===== config.mk =====
export PLATFORM = asap7
export DESIGN_NAME = core_sum_xchg
export DESIGN_NICKNAME = d
export VERILOG_FILES = /design/src/rtl/core_sum_xchg.sv
export SDC_FILE = /design/constraint.sdc
export NUM_CORES = 1
export LEC_CHECK = 0
export BUFFER_PORTS_ARGS = -buffer_cell BUFx2_ASAP7_75t_R
export CAP_MARGIN = 5
export CORE_MARGIN = 2
export CORE_UTILIZATION = 65
export CORNER = TC
export CTS_BUF_LIST = BUFx4_ASAP7_75t_R
export DETAILED_ROUTE_END_ITERATION = 10
export PLACE_DENSITY = 0.95
export SYNTH_ARGS = -nofsm -noshare
export SYNTH_HDL_FRONTEND = slang
export SYNTH_SLANG_ARGS = --single-unit

===== constraint.sdc =====
# times in ps, capacitances in fF
create_clock -name clk -period 1160 [get_ports clk]
set_input_delay 348 -clock clk [delete_from_list [all_inputs] [get_ports clk]]
set_output_delay 348 -clock clk [all_outputs]
set_load 2 [all_outputs]

===== src/rtl/core_sum_xchg.sv =====
// Inter-core softmax-denominator exchange: per-core partial-sum FIFOs, lockstep pair-pop add,
// and independent per-core read handshakes. Optional macro SUM_XCHG_SAT_EN saturates the add.
module core_sum_xchg #(
  parameter int bw_psum   = 20,
  parameter int depth     = 4,
  parameter int depth_log = 2
) (
  input  logic                 clk,
  input  logic                 reset,
  input  logic [bw_psum+3:0]   sum0_in,
  input  logic                 sum0_vld,
  input  logic [bw_psum+3:0]   sum1_in,
  input  logic                 sum1_vld,
  output logic                 full0,
  output logic                 full1,
  input  logic                 rd0,
  input  logic                 rd1,
  output logic [bw_psum+3:0]   total0,
  output logic [bw_psum+3:0]   total1,
  output logic                 rd_vld0,
  output logic                 rd_vld1,
  output logic                 ovf_err,
  output logic                 sum_ovf
);
  localparam int sw = bw_psum + 4;
  localparam logic [depth_log:0] depth_c = (depth_log + 1)'(depth);

  // Index 0 belongs to core 0, index 1 to core 1.
  logic [sw-1:0]        mem_q  [2][depth];
  logic [sw-1:0]        mem_d  [2][depth];
  logic [depth_log-1:0] wptr_q [2];
  logic [depth_log-1:0] wptr_d [2];
  logic [depth_log-1:0] rptr_q [2];
  logic [depth_log-1:0] rptr_d [2];
  logic [depth_log:0]   cnt_q  [2];
  logic [depth_log:0]   cnt_d  [2];
  logic [sw-1:0]        total_q, total_d;
  logic                 rd_vld0_q, rd_vld0_d;
  logic                 rd_vld1_q, rd_vld1_d;
  logic                 ovf_err_q, ovf_err_d;
  logic                 sum_ovf_q, sum_ovf_d;

  logic [sw-1:0] push_data [2];
  logic          push_req  [2];
  logic          push_ok   [2];
  logic          pair_pop;
  logic [sw:0]   raw_sum;
  logic [sw-1:0] sum_val;

  // Handshake: a total is offered while rd_vldN=1 and is consumed on any edge where rdN=1.
  // A pair-pop needs both slots free or being consumed in the same cycle.
  always_comb begin
    push_data[0] = sum0_in;
    push_data[1] = sum1_in;
    push_req[0]  = sum0_vld;
    push_req[1]  = sum1_vld;

    pair_pop = (cnt_q[0] != '0) && (cnt_q[1] != '0) &&
               (!rd_vld0_q || rd0) && (!rd_vld1_q || rd1);

    raw_sum = {1'b0, mem_q[0][rptr_q[0]]} + {1'b0, mem_q[1][rptr_q[1]]};
`ifdef SUM_XCHG_SAT_EN
    sum_val = raw_sum[sw] ? {sw{1'b1}} : raw_sum[sw-1:0];
`else
    sum_val = raw_sum[sw-1:0];
`endif

    ovf_err_d = ovf_err_q;
    for (int c = 0; c < 2; c++) begin
      // A pop in the same cycle frees the head slot, so a full FIFO can still accept.
      push_ok[c] = push_req[c] && ((cnt_q[c] < depth_c) || pair_pop);
      mem_d[c]   = mem_q[c];
      wptr_d[c]  = wptr_q[c];
      rptr_d[c]  = rptr_q[c];
      cnt_d[c]   = cnt_q[c];
      if (push_ok[c]) begin
        mem_d[c][wptr_q[c]] = push_data[c];
        wptr_d[c]           = wptr_q[c] + 1'b1;
      end
      if (pair_pop) begin
        rptr_d[c] = rptr_q[c] + 1'b1;
      end
      if (push_ok[c] && !pair_pop) begin
        cnt_d[c] = cnt_q[c] + 1'b1;
      end else if (!push_ok[c] && pair_pop) begin
        cnt_d[c] = cnt_q[c] - 1'b1;
      end
      if (push_req[c] && !push_ok[c]) begin
        ovf_err_d = 1'b1;
      end
    end

    total_d   = total_q;
    rd_vld0_d = rd_vld0_q && !rd0;
    rd_vld1_d = rd_vld1_q && !rd1;
    sum_ovf_d = sum_ovf_q;
    if (pair_pop) begin
      total_d   = sum_val;
      rd_vld0_d = 1'b1;
      rd_vld1_d = 1'b1;
      sum_ovf_d = sum_ovf_q | raw_sum[sw];
    end
  end

  always_ff @(posedge clk) begin
    mem_q <= mem_d;
    if (reset) begin
      for (int c = 0; c < 2; c++) begin
        wptr_q[c] <= '0;
        rptr_q[c] <= '0;
        cnt_q[c]  <= '0;
      end
      total_q   <= '0;
      rd_vld0_q <= 1'b0;
      rd_vld1_q <= 1'b0;
      ovf_err_q <= 1'b0;
      sum_ovf_q <= 1'b0;
    end else begin
      wptr_q    <= wptr_d;
      rptr_q    <= rptr_d;
      cnt_q     <= cnt_d;
      total_q   <= total_d;
      rd_vld0_q <= rd_vld0_d;
      rd_vld1_q <= rd_vld1_d;
      ovf_err_q <= ovf_err_d;
      sum_ovf_q <= sum_ovf_d;
    end
  end

  assign full0   = (cnt_q[0] == depth_c);
  assign full1   = (cnt_q[1] == depth_c);
  assign total0  = total_q;
  assign total1  = total_q;
  assign rd_vld0 = rd_vld0_q;
  assign rd_vld1 = rd_vld1_q;
  assign ovf_err = ovf_err_q;
  assign sum_ovf = sum_ovf_q;
endmodule


## Yosys cells after proc, flatten, opt, wreduce, memory -nomap -nowiden

Index checks and enable logic that the tools add are counted.

| cells by class | value |
|---|---|
| add/sub/neg operators | 9 |
| magnitude comparators | 8 |
| eq/ne operators | 2 |
| multiplexer cells | 20 |
| bitwise gates (word level) | 5 |
| reductions and logical operators | 31 |

Operators by type and width:

| cell | number |
|---|---|
| $bwmux 96 | 2 |
| $mux 24 | 6 |
| $bmux 24 s2 | 2 |
| $demux 24 s2 | 2 |
| $add 24x24->25 | 1 |
| $logic_and 1x1->1 | 15 |
| $ge 3x3->1 const B | 4 |
| $mux 3 | 4 |
| $not 2->3 | 4 |
| $add 2x1->2 const B | 4 |
| $logic_not 1->1 | 7 |
| $add 3x1->3 const B | 2 |
| $eq 3x3->1 const B | 2 |
| $lt 3x1->1 const B | 2 |
| $lt 3x3->1 const B | 2 |
| $reduce_bool 2->1 | 3 |
| $reduce_bool 3->1 | 2 |
| $sub 3x1->3 const B | 2 |
| $logic_or 1x1->1 | 4 |
| $mux 1 | 4 |
| $or 1x1->1 | 1 |

| storage, ports and cells | value |
|---|---|
| flip-flop bits (word level) | 234 |
| input port bits | 54 |
| output and inout port bits | 54 |
| logic and storage cells | 94 |

## Longest topological paths before layout

Gate-level depths: netlist of run 1.

| logic depth | value |
|---|---|
| depth in word-level cells | 10 |
| mapped depth | 13 |
| gate-level depth less buffers | 11 |

## Worst setup path after synthesis of run 1

No wires, ideal clock.

| timing | value |
|---|---|
| path type | input -> register |
| from | input port rd1 |
| to | register wptr_q[3] (netlist name) |
| setup time | 18.1 ps |
| arrival | 604.3 ps |
| data required time | 1,141.9 ps |
| slack | 537.6 ps |
| stages on the path | 8 |
| path buffers | 2 |
| cell sequence | NOR2x1 OR3x1 AOI21x1 OA21x2 AND3x1 BUFx2 BUFx2 OA21x2 |

| on the way | value |
|---|---|
| longest elaborated chain between the ends | 4 |

Ends and longest elaborated chain:

| element | line | text |
|---|---|---|
| from (decl) | 17 | `input logic rd1,` |
| $logic_or 1x1->1 | 59 | `(!rd_vld0_q \|\| rd0) && (!rd_vld1_q \|\| rd1);` |
| $logic_and 1x1->1 | 59 |  |
| $logic_or 1x1->1 | 71 | `push_ok[c] = push_req[c] && ((cnt_q[c] < depth_c) \|\| pair_pop);` |
| $logic_and 1x1->1 | 71 |  |
| to (signal assigned) | 119 | `wptr_q <= wptr_d;` |
| to (decl) | 31 | `logic [depth_log-1:0] wptr_q [2];` |

No other way between the ends.
A chain may end at the register's enable or synchronous reset.

## Worst setup path in the final report of run 1

| timing | value |
|---|---|
| from | input port rd1 |
| to | register mem_q[176] (netlist name) |

| on the way | value |
|---|---|
| longest elaborated chain between the ends | 4 |

Ends and longest elaborated chain:

| element | line | text |
|---|---|---|
| $logic_or 1x1->1 | 59 |  |
| $logic_and 1x1->1 | 59 |  |
| $logic_or 1x1->1 | 71 |  |
| $logic_and 1x1->1 | 71 |  |
| to (signal assigned) | 106 | `mem_q <= mem_d;` |
| to (decl) | 29 | `logic [sw-1:0] mem_q [2][depth];` |

No other way between the ends.

==> results of run 1 <==
## worst min-delay path: stages, from the launching register on
cell and delay [ps]:
DFFHQNx1 54, NAND2x1 10, OA21x2 16
## placed cells by master, fill, tap and decap left out, types with 11 or more instances in the layout
cell      count
INVx2        13
NAND2x1     106
BUFx2       107
XNOR2x2      13
AO21x1      203
NOR2x1      175
AO221x1      11
INVx1        98
MAJx2        18
AOI21x1      13
AND2x2       83
OR3x1        14
OA21x2       52
XOR2x2       16
OR2x2        35
AND3x1       20
AOI211x1     28
OA22x2       11
BUFx4        57
AO211x2      39
OAI21x1      16
DFFHQNx1    232
BUFx3        12
OA211x2      75
## flip-flops by register name (all words and copies together) (netlist names)
name / flops
total0: 24
ovf_err: 1
rd_vld0: 1
mem_q: 192
rd_vld1: 1
cnt_q: 6
sum_ovf: 1
wptr_q: 4
rptr_q: 4
## layout make-up
cell class | count | area [um^2] | area share
multi-input cells | 975 | 104 | 0.531
repair buffers | 120 | 9.05 | 0.0462
inverters | 102 | 4.53 | 0.0231
clock buffers | 57 | 5.82 | 0.0297
clock inverters | 11 | 0.656 | 0.00334
flip-flops and latches | 234 | 68.3 | 0.348
well taps | 124 | 3.62 | 0.0184
## through the flow
| step | cell area (um^2) | instances |
|---|---|---|
| 4_1_cts | 196 | 1622 |
| 3_5_place_dp | 189 | 1554 |
| 3_3_place_gp | 189 | 1554 |
| 5_1_grt | 196 | 1623 |
| 6_report | 196 | 1623 |
| 2_1_floorplan | 187 | 1424 |
## kinds of logic after synthesis
logic type               after synthesis  share of synthesized area
AO/OA/AOI/OAI                        472                      0.301
XOR/XNOR                              30                     0.0258
adder cells (fa/ha/maj)               21                     0.0159
buffers and inverters                215                     0.0777
flip-flops                           234                      0.365
AND/OR/NAND/NOR                      452                      0.215
## worst max-delay path by stage
stage	from	endpoint	slack, ps
after floorplan	rd1	wptr_q[3]	538
after global placement	rd1	mem_q[175]	357
after detailed placement	rd1	mem_q[173]	350
after CTS	rd1	mem_q[176]	443
after global routing	rd1	mem_q[175]	457
final	rd1	mem_q[176]	461
## layer usage
layer,global-route usage,up-vias
M7,0,-
M6,0,0
M5,0.0311,6
M4,0.0231,119
M3,0.212,797
M2,0.222,6616
M1,-,4931
==> summary.md, run 1 <==
| Metric | Value |
|---|---|
| Most frequent CP cell | `NOR2x1` |
| Crit Reg-Reg Startpoint | `rptr_q[0]` |
| R2r setup slk | `568 ps` |
| Cell taking the most area after synthesis | `DFFHQNx1` |
| Die height | `21.0 um` |
| Top_reg_cell synth | `DFFHQNx1` |
| Outcome | `complete, no violations` |
| Core area | `283 um^2` |
| Critical-path maximum fanout | `26` |
| M3 WL | `1860 um` |
| Die area | `439 um^2` |
| Largest net degree at the start of global routing | `69` |
| Slowest-stage cell, CP | `AND3x1` |
| Critical path data arrival time | `784 ps` |
| N_diodes | `0` |
| Uppermost layer routed | `M6` |
| First-pass GRT wire length | `5880 um` |
| Critical Path End Type | `flip-flop` |
| Vias in the first global route | `11600` |
| M2 WL | `1290 um` |
| Hold_sp | `mem_q[21]` |
| Synthesized flop and latch total | `234` |
| Leading post-synthesis cells by cell area | `DFFHQNx1 36%, AO21x1 9.5%, NOR2x1 8.2%` |
| Total negative slack | `0 ps` |
| Routability congestion estimate | `0.575` |
| I/O Buffers | `107` |
| Reg-to-Reg End | `total0[14]` |
| Worst-Margin Slew | `246 ps` |
| Post-CTS setup buffers | `0` |
| Clk slew on worst S/H paths | `18 ps` |
| Drt pass-1 iters | `4` |
| Crit path time final | `699 ps` |
| Fill cell count | `1350` |
| Total track usage | `0.101` |
| Drt drc | `0` |
| Worst slew margin | `0.232` |
| Async SR Flop Fraction | `0` |
| Hold-fix buffers at CTS | `0` |
| Top delay family on crit path | `simple AND/OR/NAND/NOR gates` |
| Top cells by count, synth | `234 x DFFHQNx1, 203 x AO21x1, 175 x NOR2x1` |
| Gr ovfl total | `0` |
| Register area share after synthesis | `0.365` |
| Post-route core utilization | `0.693` |
| Mapped Avg Cell Area | `0.131 um^2` |
| Initial drt markers | `394` |
| Htree depth | `2` |
| Vias per cell | `7.68` |
| Clock root buffer | `BUFx4` |
| Nets@finish | `1531` |
| Bufs and invs on worst path | `3` |
| Placement Rows | `62` |
| Final WL | `3740 um` |
| Max Fclk | `1.43 GHz` |
| Setup slack after layout | `461 ps` |
| Area grow syn2layout | `4.90%` |
| Final Hold Viols | `0` |
| Num CTS Buffers | `41` |
| Starting Density | `0.661` |
| Hold path cells | `2` |
| Clk buf depth | `3` |
| CTS tree | `done` |
| Skew-Pair Late Insertion Delay | `94 ps` |
| DPL Wire Length | `2670 um` |
| Slew Limit Fails | `0` |
| WL/cell | `2.30 um` |
| Min-Delay Path Class | `reg2reg` |
| CP peak stage delay | `108 ps` |
| Die width | `21.0 um` |
| Final Cycle Share | `0.602` |
| Unrepaired setup endpoints after global routing | `no` |
| Pre-CTS WS | `350 ps` |
| Stages on worst setup path | `10` |
| Area share of the largest cell type after synthesis | `0.365` |
| Resized cells post-CTS | `0` |
| Syn Nets | `1481` |
| Worst Setup Start Kind | `primary input` |
| Final setup fails | `0` |
| WP data required | `1246 ps` |
| Worst hold slack | `66.2 ps` |
| Max_cap viols | `0` |
| Worst Reg2Reg Path Length in Cells | `11` |
| Clk sink count | `234` |
| Yosys warning count | `1` |
| Io pins | `108` |
| Cell Area, Synth | `187 um^2` |
| Hold Path Sink | `mem_q[21]` |
| Unique masters post-synth | `43` |
| Fin Clk Skew | `7.11 ps` |
| Routed wl M4 | `420 um` |
| Cell Chain, Critical Path | `BUFx2, NOR2x1, OR3x1, AOI21x1, BUFx10, OA21x2, AND3x1, BUFx3, NOR2x1, AO21x1` |
| Cells after Synth | `1424` |
| Crit Path Category | `in2reg` |
| Vias after detailed routing | `12500` |
| Share of cells above drive strength 1 | `0.365` |
| Post-DRT Antenna Nets | `0` |
| Count leader, synth | `DFFHQNx1` |
Power of run 1 is not shown: default switching activity piles up to over one toggle a cycle in this logic, so the estimate is an artifact.
==> run 2, diff against run 1 <==
--- a/config.mk
+++ b/config.mk
@@ -8,7 +8,7 @@
 export BUFFER_PORTS_ARGS = -buffer_cell BUFx2_ASAP7_75t_R
 export CAP_MARGIN = 5
 export CORE_MARGIN = 2
-export CORE_UTILIZATION = 65
+export CORE_UTILIZATION = 62
 export CORNER = TC
 export CTS_BUF_LIST = BUFx4_ASAP7_75t_R
 export DETAILED_ROUTE_END_ITERATION = 10
==> constraint.sdc (replaced) <==
# times in ps, capacitances in fF
create_clock -name clk -period 700 [get_ports clk]
set_input_delay 210 -clock clk [delete_from_list [all_inputs] [get_ports clk]]
set_output_delay 210 -clock clk [all_outputs]
set_load 2 [all_outputs]
==> summary.md, run 2 (synthesis results as in run 1) <==
| Metric | Value |
|---|---|
| Bufs and invs on worst path | `2 (was 3)` |
| Die width | `21.4 um (was 21.0 um)` |
| Clk buf depth | `3 (unchanged)` |
| Resized cells post-CTS | `0 (unchanged)` |
| Htree depth | `2 (unchanged)` |
| DPL Wire Length | `2730 um (was 2670 um)` |
| CP peak stage delay | `111 ps (was 108 ps)` |
| Placement Rows | `63 (was 62)` |
| Core area | `294 um^2 (was 283 um^2)` |
| Top delay family on crit path | `compound AO/OA/AOI/OAI gates (was simple AND/OR/NAND/NOR gates)` |
| Drt pass-1 iters | `4 (unchanged)` |
| Outcome | `complete, no violations (unchanged)` |
| Crit Path Category | `reg2reg (was in2reg)` |
| Most common cell after layout, fill and taps aside | `DFFHQNx1 (unchanged)` |
| Critical path data arrival time | `658 ps (was 784 ps)` |
| Critical Path End Type | `flip-flop (unchanged)` |
| WP data required | `780 ps (was 1246 ps)` |
| Skew-Pair Late Insertion Delay | `94 ps (about the same)` |
| Starting Density | `0.636 (was 0.661)` |
| Fin Clk Skew | `7.83 ps (was 7.11 ps)` |
| Total track usage | `0.0968 (was 0.101)` |
| Reg with most FFs | `mem_q (unchanged)` |
| I/O Buffers | `107 (unchanged)` |
| Total negative slack | `0 ps (unchanged)` |
| Num CTS Buffers | `41 (unchanged)` |
| Area grow syn2layout | `5.42% (was 4.90%)` |
| First-pass GRT wire length | `5890 um (was 5880 um)` |
| Die area | `456 um^2 (was 439 um^2)` |
| Worst slew margin | `0.309 (was 0.232)` |
| Slowest-stage cell, CP | `DFFHQNx2 (was AND3x1)` |
| Post-route core utilization | `0.671 (was 0.693)` |
| Slew Limit Fails | `0 (unchanged)` |
| Most frequent cells in the layout | `232 x DFFHQNx1, 203 x AO21x1, 175 x NOR2x1 (unchanged)` |
| Max reg flops | `192 (unchanged)` |
| Io pins | `108 (unchanged)` |
| Hold-fix buffers at CTS | `0 (unchanged)` |
| Nets@finish | `1535 (was 1531)` |
| Vias per cell | `7.71 (was 7.68)` |
| Final Cycle Share | `0.825` |
| CP Launch Point | `rptr_q[0] (was rd1)` |
| N_diodes | `0 (unchanged)` |
| WL/cell | `2.30 um (about the same)` |
| Post-DRT Antenna Nets | `0 (unchanged)` |
| Drt drc | `0 (unchanged)` |
| Clk sink count | `234 (unchanged)` |
| Clock root buffer | `BUFx4 (unchanged)` |
| Crit path time final | `578 ps` |
| Crit Reg-Reg Startpoint | `rptr_q[0] (unchanged)` |
| Vias in the first global route | `11700 (was 11600)` |
| Register area | `68.3 um^2 (unchanged)` |
| Min-Delay Path Class | `reg2reg (unchanged)` |
| Max_cap viols | `0 (unchanged)` |
| Largest net degree at the start of global routing | `70 (was 69)` |
| Area of the multi-input gates | `104 um^2 (unchanged)` |
| Die height | `21.4 um (was 21.0 um)` |
| Max Fclk | `1.73 GHz` |
| Routability congestion estimate | `0.578 (was 0.575)` |
| CTS tree | `done (unchanged)` |
| Post-CTS setup buffers | `0 (unchanged)` |
| Cell Chain, Critical Path | `INVx2, AO211x2, AOI22x1, FAx1, INVx1, OR3x1, AND3x2, AO221x1, AO21x1, XOR2x2, OA21x2 (was BUFx2, NOR2x1, OR3x1, AOI21x1, BUFx10, OA21x2, AND3x1, BUFx3, NOR2x1, AO21x1)` |
| Share of cells above drive strength 1 | `0.368 (was 0.365)` |
| Final setup fails | `0 (unchanged)` |
| Initial drt markers | `305 (was 394)` |
| Gr ovfl total | `0 (unchanged)` |
| Vias after detailed routing | `12600 (was 12500)` |
| Final WL | `3760 um (was 3740 um)` |
| Critical-path maximum fanout | `34 (was 26)` |
| Fill cell count | `1412 (was 1350)` |
| Worst Setup Start Kind | `flip-flop (was primary input)` |
| Clk slew on worst S/H paths | `18 ps (about the same)` |
| Worst-Margin Slew | `221 ps (was 246 ps)` |
| Final Hold Viols | `0 (unchanged)` |
| Unrepaired setup endpoints after global routing | `no (unchanged)` |
| Hold_sp | `mem_q[23] (was mem_q[21])` |
==> run 2: cell count changes in the layout (fill, tap and decap cells not counted), sizes merged <==
cell and delta:
BUF +13, INV -5
==> run 2: worst register-to-register path, stage by stage, from the launching register on <==
cell and delay (ps):
DFFHQNx2 111, INVx2 108, AO211x2 77, AOI22x1 21, FAx1 38, INVx1 15
OR3x1 34, AND3x2 27, AO221x1 42, AO21x1 35, XOR2x2 37, OA21x2 20
==> run 2: worst paths after layout <==
path,endpoint,slack (ps),cells past startpoint
setup / recovery,total0[14],122,11
hold / removal,mem_q[23],66,2
setup reg to reg,total0[14],122,11
hold reg to reg,mem_q[23],66,2
==> run 2: routing by layer <==
| layer | up-vias | track usage | wire length [um] |
|---|---|---|---|
| M7 | - | 0 | 0 |
| M6 | 0 | 0 | 0 |
| M5 | 0 | 0.0289 | 156 |
| M4 | 114 | 0.0226 | 415 |
| M3 | 780 | 0.206 | 1880 |
| M2 | 6758 | 0.210 | 1310 |
| M1 | 4944 | - | - |
==> run 2: cell type report <==
cell class / count / share of cell area
multi-input combinational: 975 / 0.529
sequential: 234 / 0.346
timing repair buffer: 124 / 0.0474
clock buffer: 66 / 0.0342
inverter: 102 / 0.0230
tap: 126 / 0.0186
clock inverter: 6 / 0.00178
==> run 2: through the flow <==
step | hold slack (ps) | cell area (um^2) | setup WS [ps] | instances
detailed placement | 65.2 | 190 | 132 | 1561
floorplan | 64.2 | 187 | 216 | 1424
global placement | 65.4 | 190 | 140 | 1561
CTS | 65.8 | 197 | 128 | 1633
global route | 67.7 | 197 | 110 | 1633
finish | 65.9 | 197 | 122 | 1633
Power of run 2 is left out for the same reason.
==> run 3, diff against run 2 <==
--- a/config.mk
+++ b/config.mk
@@ -5,14 +5,15 @@
 export SDC_FILE = /design/constraint.sdc
 export NUM_CORES = 1
 export LEC_CHECK = 0
+export ABC_AREA = 1
 export BUFFER_PORTS_ARGS = -buffer_cell BUFx2_ASAP7_75t_R
 export CAP_MARGIN = 5
 export CORE_MARGIN = 2
-export CORE_UTILIZATION = 62
+export CORE_UTILIZATION = 56
 export CORNER = TC
 export CTS_BUF_LIST = BUFx4_ASAP7_75t_R
 export DETAILED_ROUTE_END_ITERATION = 10
-export PLACE_DENSITY = 0.95
+export PLACE_DENSITY = 0.91
 export SYNTH_ARGS = -nofsm -noshare
 export SYNTH_HDL_FRONTEND = slang
 export SYNTH_SLANG_ARGS = --single-unit
==> constraint.sdc (replaced) <==
# times in ps, capacitances in fF
create_clock -name clk -period 500 [get_ports clk]
set_input_delay 150 -clock clk [delete_from_list [all_inputs] [get_ports clk]]
set_output_delay 150 -clock clk [all_outputs]
set_load 2 [all_outputs]
==> summary.md, run 3 <==
| Metric | Value |
|---|---|
| Outcome | `complete, no violations (unchanged)` |
| Post-CTS setup buffers | `0 (unchanged)` |
| CTS tree | `done (unchanged)` |
| Initial drt markers | `243 (was 305)` |
| Drt pass-1 iters | `4 (unchanged)` |
| Worst slew margin | `0.352 (was 0.309)` |
| Clk slew on worst S/H paths | `20 ps (was 18 ps)` |
| Htree depth | `2 (unchanged)` |
| Vias in the first global route | `11700 (about the same)` |
| Area grow syn2layout | `5.32% (was 5.42%)` |
| Starting Density | `0.568 (was 0.636)` |
| Unique masters post-synth | `31 (was 43)` |
| Hold_sp | `total0[1] (was mem_q[23])` |
| Routability congestion estimate | `0.575 (was 0.578)` |
| Cell Area, Synth | `192 um^2 (was 187 um^2)` |
| Reg with most FFs | `mem_q (unchanged)` |
| Slew Limit Fails | `0 (unchanged)` |
| Hold-fix buffers at CTS | `0 (unchanged)` |
| Core area | `339 um^2 (was 294 um^2)` |
| Resized cells post-CTS | `0 (unchanged)` |
| Most frequent cells in the layout | `236 x NOR2x1, 233 x NAND2x1, 233 x OA21x2 (was 232 x DFFHQNx1, 203 x AO21x1, 175 x NOR2x1)` |
| Critical path data arrival time | `539 ps (was 658 ps)` |
| Vias per cell | `7.19 (was 7.71)` |
| Drt drc | `0 (unchanged)` |
| Crit path time final | `458 ps (was 578 ps)` |
| Share of cells above drive strength 1 | `0.321 (was 0.368)` |
| R2r setup slk | `42 ps (was 122 ps)` |
| Max reg flops | `192 (unchanged)` |
| Worst Reg2Reg Path Length in Cells | `13 (was 11)` |
| Placement Rows | `68 (was 63)` |
| Hold Path Sink | `total0[1] (was mem_q[23])` |
| Total track usage | `0.0861 (was 0.0968)` |
| Final Hold Viols | `0 (unchanged)` |
| Final WL | `3640 um (was 3760 um)` |
| Mapped Avg Cell Area | `0.126 um^2 (was 0.131 um^2)` |
| Top_reg_cell synth | `DFFHQNx1 (unchanged)` |
| Placed cells | `1686 (was 1561)` |
| Area share of the largest cell type after synthesis | `0.355 (was 0.365)` |
| Syn Nets | `1583 (was 1481)` |
| Leading post-synthesis cells by cell area | `DFFHQNx1 35%, OA21x2 12%, NOR2x1 11% (was DFFHQNx1 36%, AO21x1 9.5%, NOR2x1 8.2%)` |
| Synthesized flop and latch total | `234 (unchanged)` |
| Max Fclk | `2.19 GHz (was 1.73 GHz)` |
| Die width | `22.5 um (was 21.4 um)` |
| Die area | `508 um^2 (was 456 um^2)` |
| Fin Clk Skew | `8.60 ps (was 7.83 ps)` |
| Cell taking the most area after synthesis | `DFFHQNx1 (unchanged)` |
| Min-Delay Path Class | `reg2reg (unchanged)` |
| Vias after detailed routing | `12600 (about the same)` |
| Count leader, synth | `NOR2x1 (was DFFHQNx1)` |
| Top cells by count, synth | `236 x NOR2x1, 234 x DFFHQNx1, 233 x NAND2x1, 233 x OA21x2, 119 x OAI21x1 (was 234 x DFFHQNx1, 203 x AO21x1, 175 x NOR2x1)` |
| WL/cell | `2.08 um (was 2.30 um)` |
| Most common cell after layout, fill and taps aside | `NOR2x1 (was DFFHQNx1)` |
| Non-Filler Instances | `1754 (was 1633)` |
| Die height | `22.5 um (was 21.4 um)` |
| Skew-Pair Late Insertion Delay | `97 ps (was 94 ps)` |
| Hold path cells | `1 (was 2)` |
| N_diodes | `0 (unchanged)` |
| Final Cycle Share | `0.915 (was 0.825)` |
| Unrepaired setup endpoints after global routing | `no (unchanged)` |
| Max_cap viols | `0 (unchanged)` |
| Post-DRT Antenna Nets | `0 (unchanged)` |
| Async SR Flop Fraction | `0 (unchanged)` |
| Clock root buffer | `BUFx4 (unchanged)` |
| Worst Setup Start Kind | `flip-flop (unchanged)` |
| I/O Buffers | `107 (unchanged)` |
| Cells after Synth | `1526 (was 1424)` |
| Largest net degree at the start of global routing | `54 (was 70)` |
| DPL Wire Length | `2630 um (was 2730 um)` |
| Total negative slack | `0 ps (unchanged)` |
| Gr ovfl total | `0 (unchanged)` |
| First-pass GRT wire length | `5840 um (was 5890 um)` |
| Critical-path maximum fanout | `53 (was 34)` |
| WP data required | `581 ps (was 780 ps)` |
| Crit Path Category | `reg2reg (unchanged)` |
| Crit Reg-Reg Startpoint | `rptr_q[3] (was rptr_q[0])` |
| Yosys warning count | `1 (unchanged)` |
| Worst-Margin Slew | `207 ps (was 221 ps)` |
| Critical Path End Type | `flip-flop (unchanged)` |
| Clk buf depth | `3 (unchanged)` |
| CP Launch Point | `rptr_q[3] (was rptr_q[0])` |
| Final setup fails | `0 (unchanged)` |
| Clk sink count | `234 (unchanged)` |
| Io pins | `108 (unchanged)` |
| Nets@finish | `1649 (was 1535)` |
| Num CTS Buffers | `40 (was 41)` |
| Reg-to-Reg End | `total0[23] (was total0[14])` |
| Register area share after synthesis | `0.355 (was 0.365)` |
## run 3: cell types whose count changed after synthesis, moves of 18 or more
cell | previous run | this run
AND2x2 | 83 | 22
AO211x2 | 39 | 0
AO21x1 | 203 | 56
AOI211x1 | 28 | 0
AOI21x1 | 13 | 52
MAJx2 | 18 | 0
NAND2x1 | 106 | 233
NOR2x1 | 175 | 236
OA211x2 | 75 | 2
OA21x2 | 52 | 233
OAI21x1 | 16 | 119
OAI22x1 | 0 | 23
OR2x2 | 35 | 4
## run 3: worst max-delay path by stage
stage,to
after global routing,total0[19]
after CTS,total0[22]
after global placement,cnt_q[4]
after detailed placement,cnt_q[4]
final,total0[23]
after floorplan,mem_q[104]
## run 3: logic make-up (layout without fill, tap and decap cells)
logic type | after synthesis | count (layout) | synth area share
simple gates | 548 | 548 | 0.257
compound gates | 486 | 486 | 0.272
flops | 234 | 234 | 0.355
buf+inv | 220 | 312 | 0.0841
xor+xnor | 35 | 35 | 0.0296
fa+ha+maj | 3 | 3 | 0.00318
## run 3: critical path: stages (launching register included)
cell,delay (ps)
DFFHQNx2,77
BUFx6f,41
OAI21x1,39
NOR2x1,20
NOR2x1,32
XOR2x2,43
NAND2x1,23
NOR2x1,25
AND2x4,27
INVx2,8
OAI21x1,14
AOI21x1,19
AOI21x1,12
AOI21x1,14
## run 3: metal layers
metal | share of wire | vias to the layer above | track usage | routed length (um)
M5 | 0.043 | 0 | 0.0262 | 155
M4 | 0.097 | 137 | 0.0224 | 355
M3 | 0.50 | 640 | 0.178 | 1810
M1 | - | 5048 | - | -
M2 | 0.36 | 6779 | 0.191 | 1320
M7 | 0 | - | 0 | 0
M6 | 0 | 0 | 0 | 0
## run 3: cell type report
class | instances | area, um^2
flip-flops and latches | 234 | 68.3
inverters | 116 | 5.54
clock inverters | 13 | 0.758
well taps | 136 | 3.97
clock buffers | 55 | 5.61
multi-input cells | 1072 | 108
repair buffers | 128 | 10.5
fillers | 1646 | 136
## run 3: per-stage QoR
step / util / area (um^2) / hold slack (ps) / setup WS [ps]
CTS: 0.598 / 203 / 56.8 / 57.6
finish: 0.598 / 203 / 57.1 / 42.4
detailed placement: 0.579 / 196 / 56.7 / 52.1
global route: 0.598 / 203 / 58.4 / 41.1
global placement: 0.579 / 196 / 55.0 / 58.4
floorplan: - / 192 / 51.4 / 91.1
Power of run 3 is left out for the same reason.
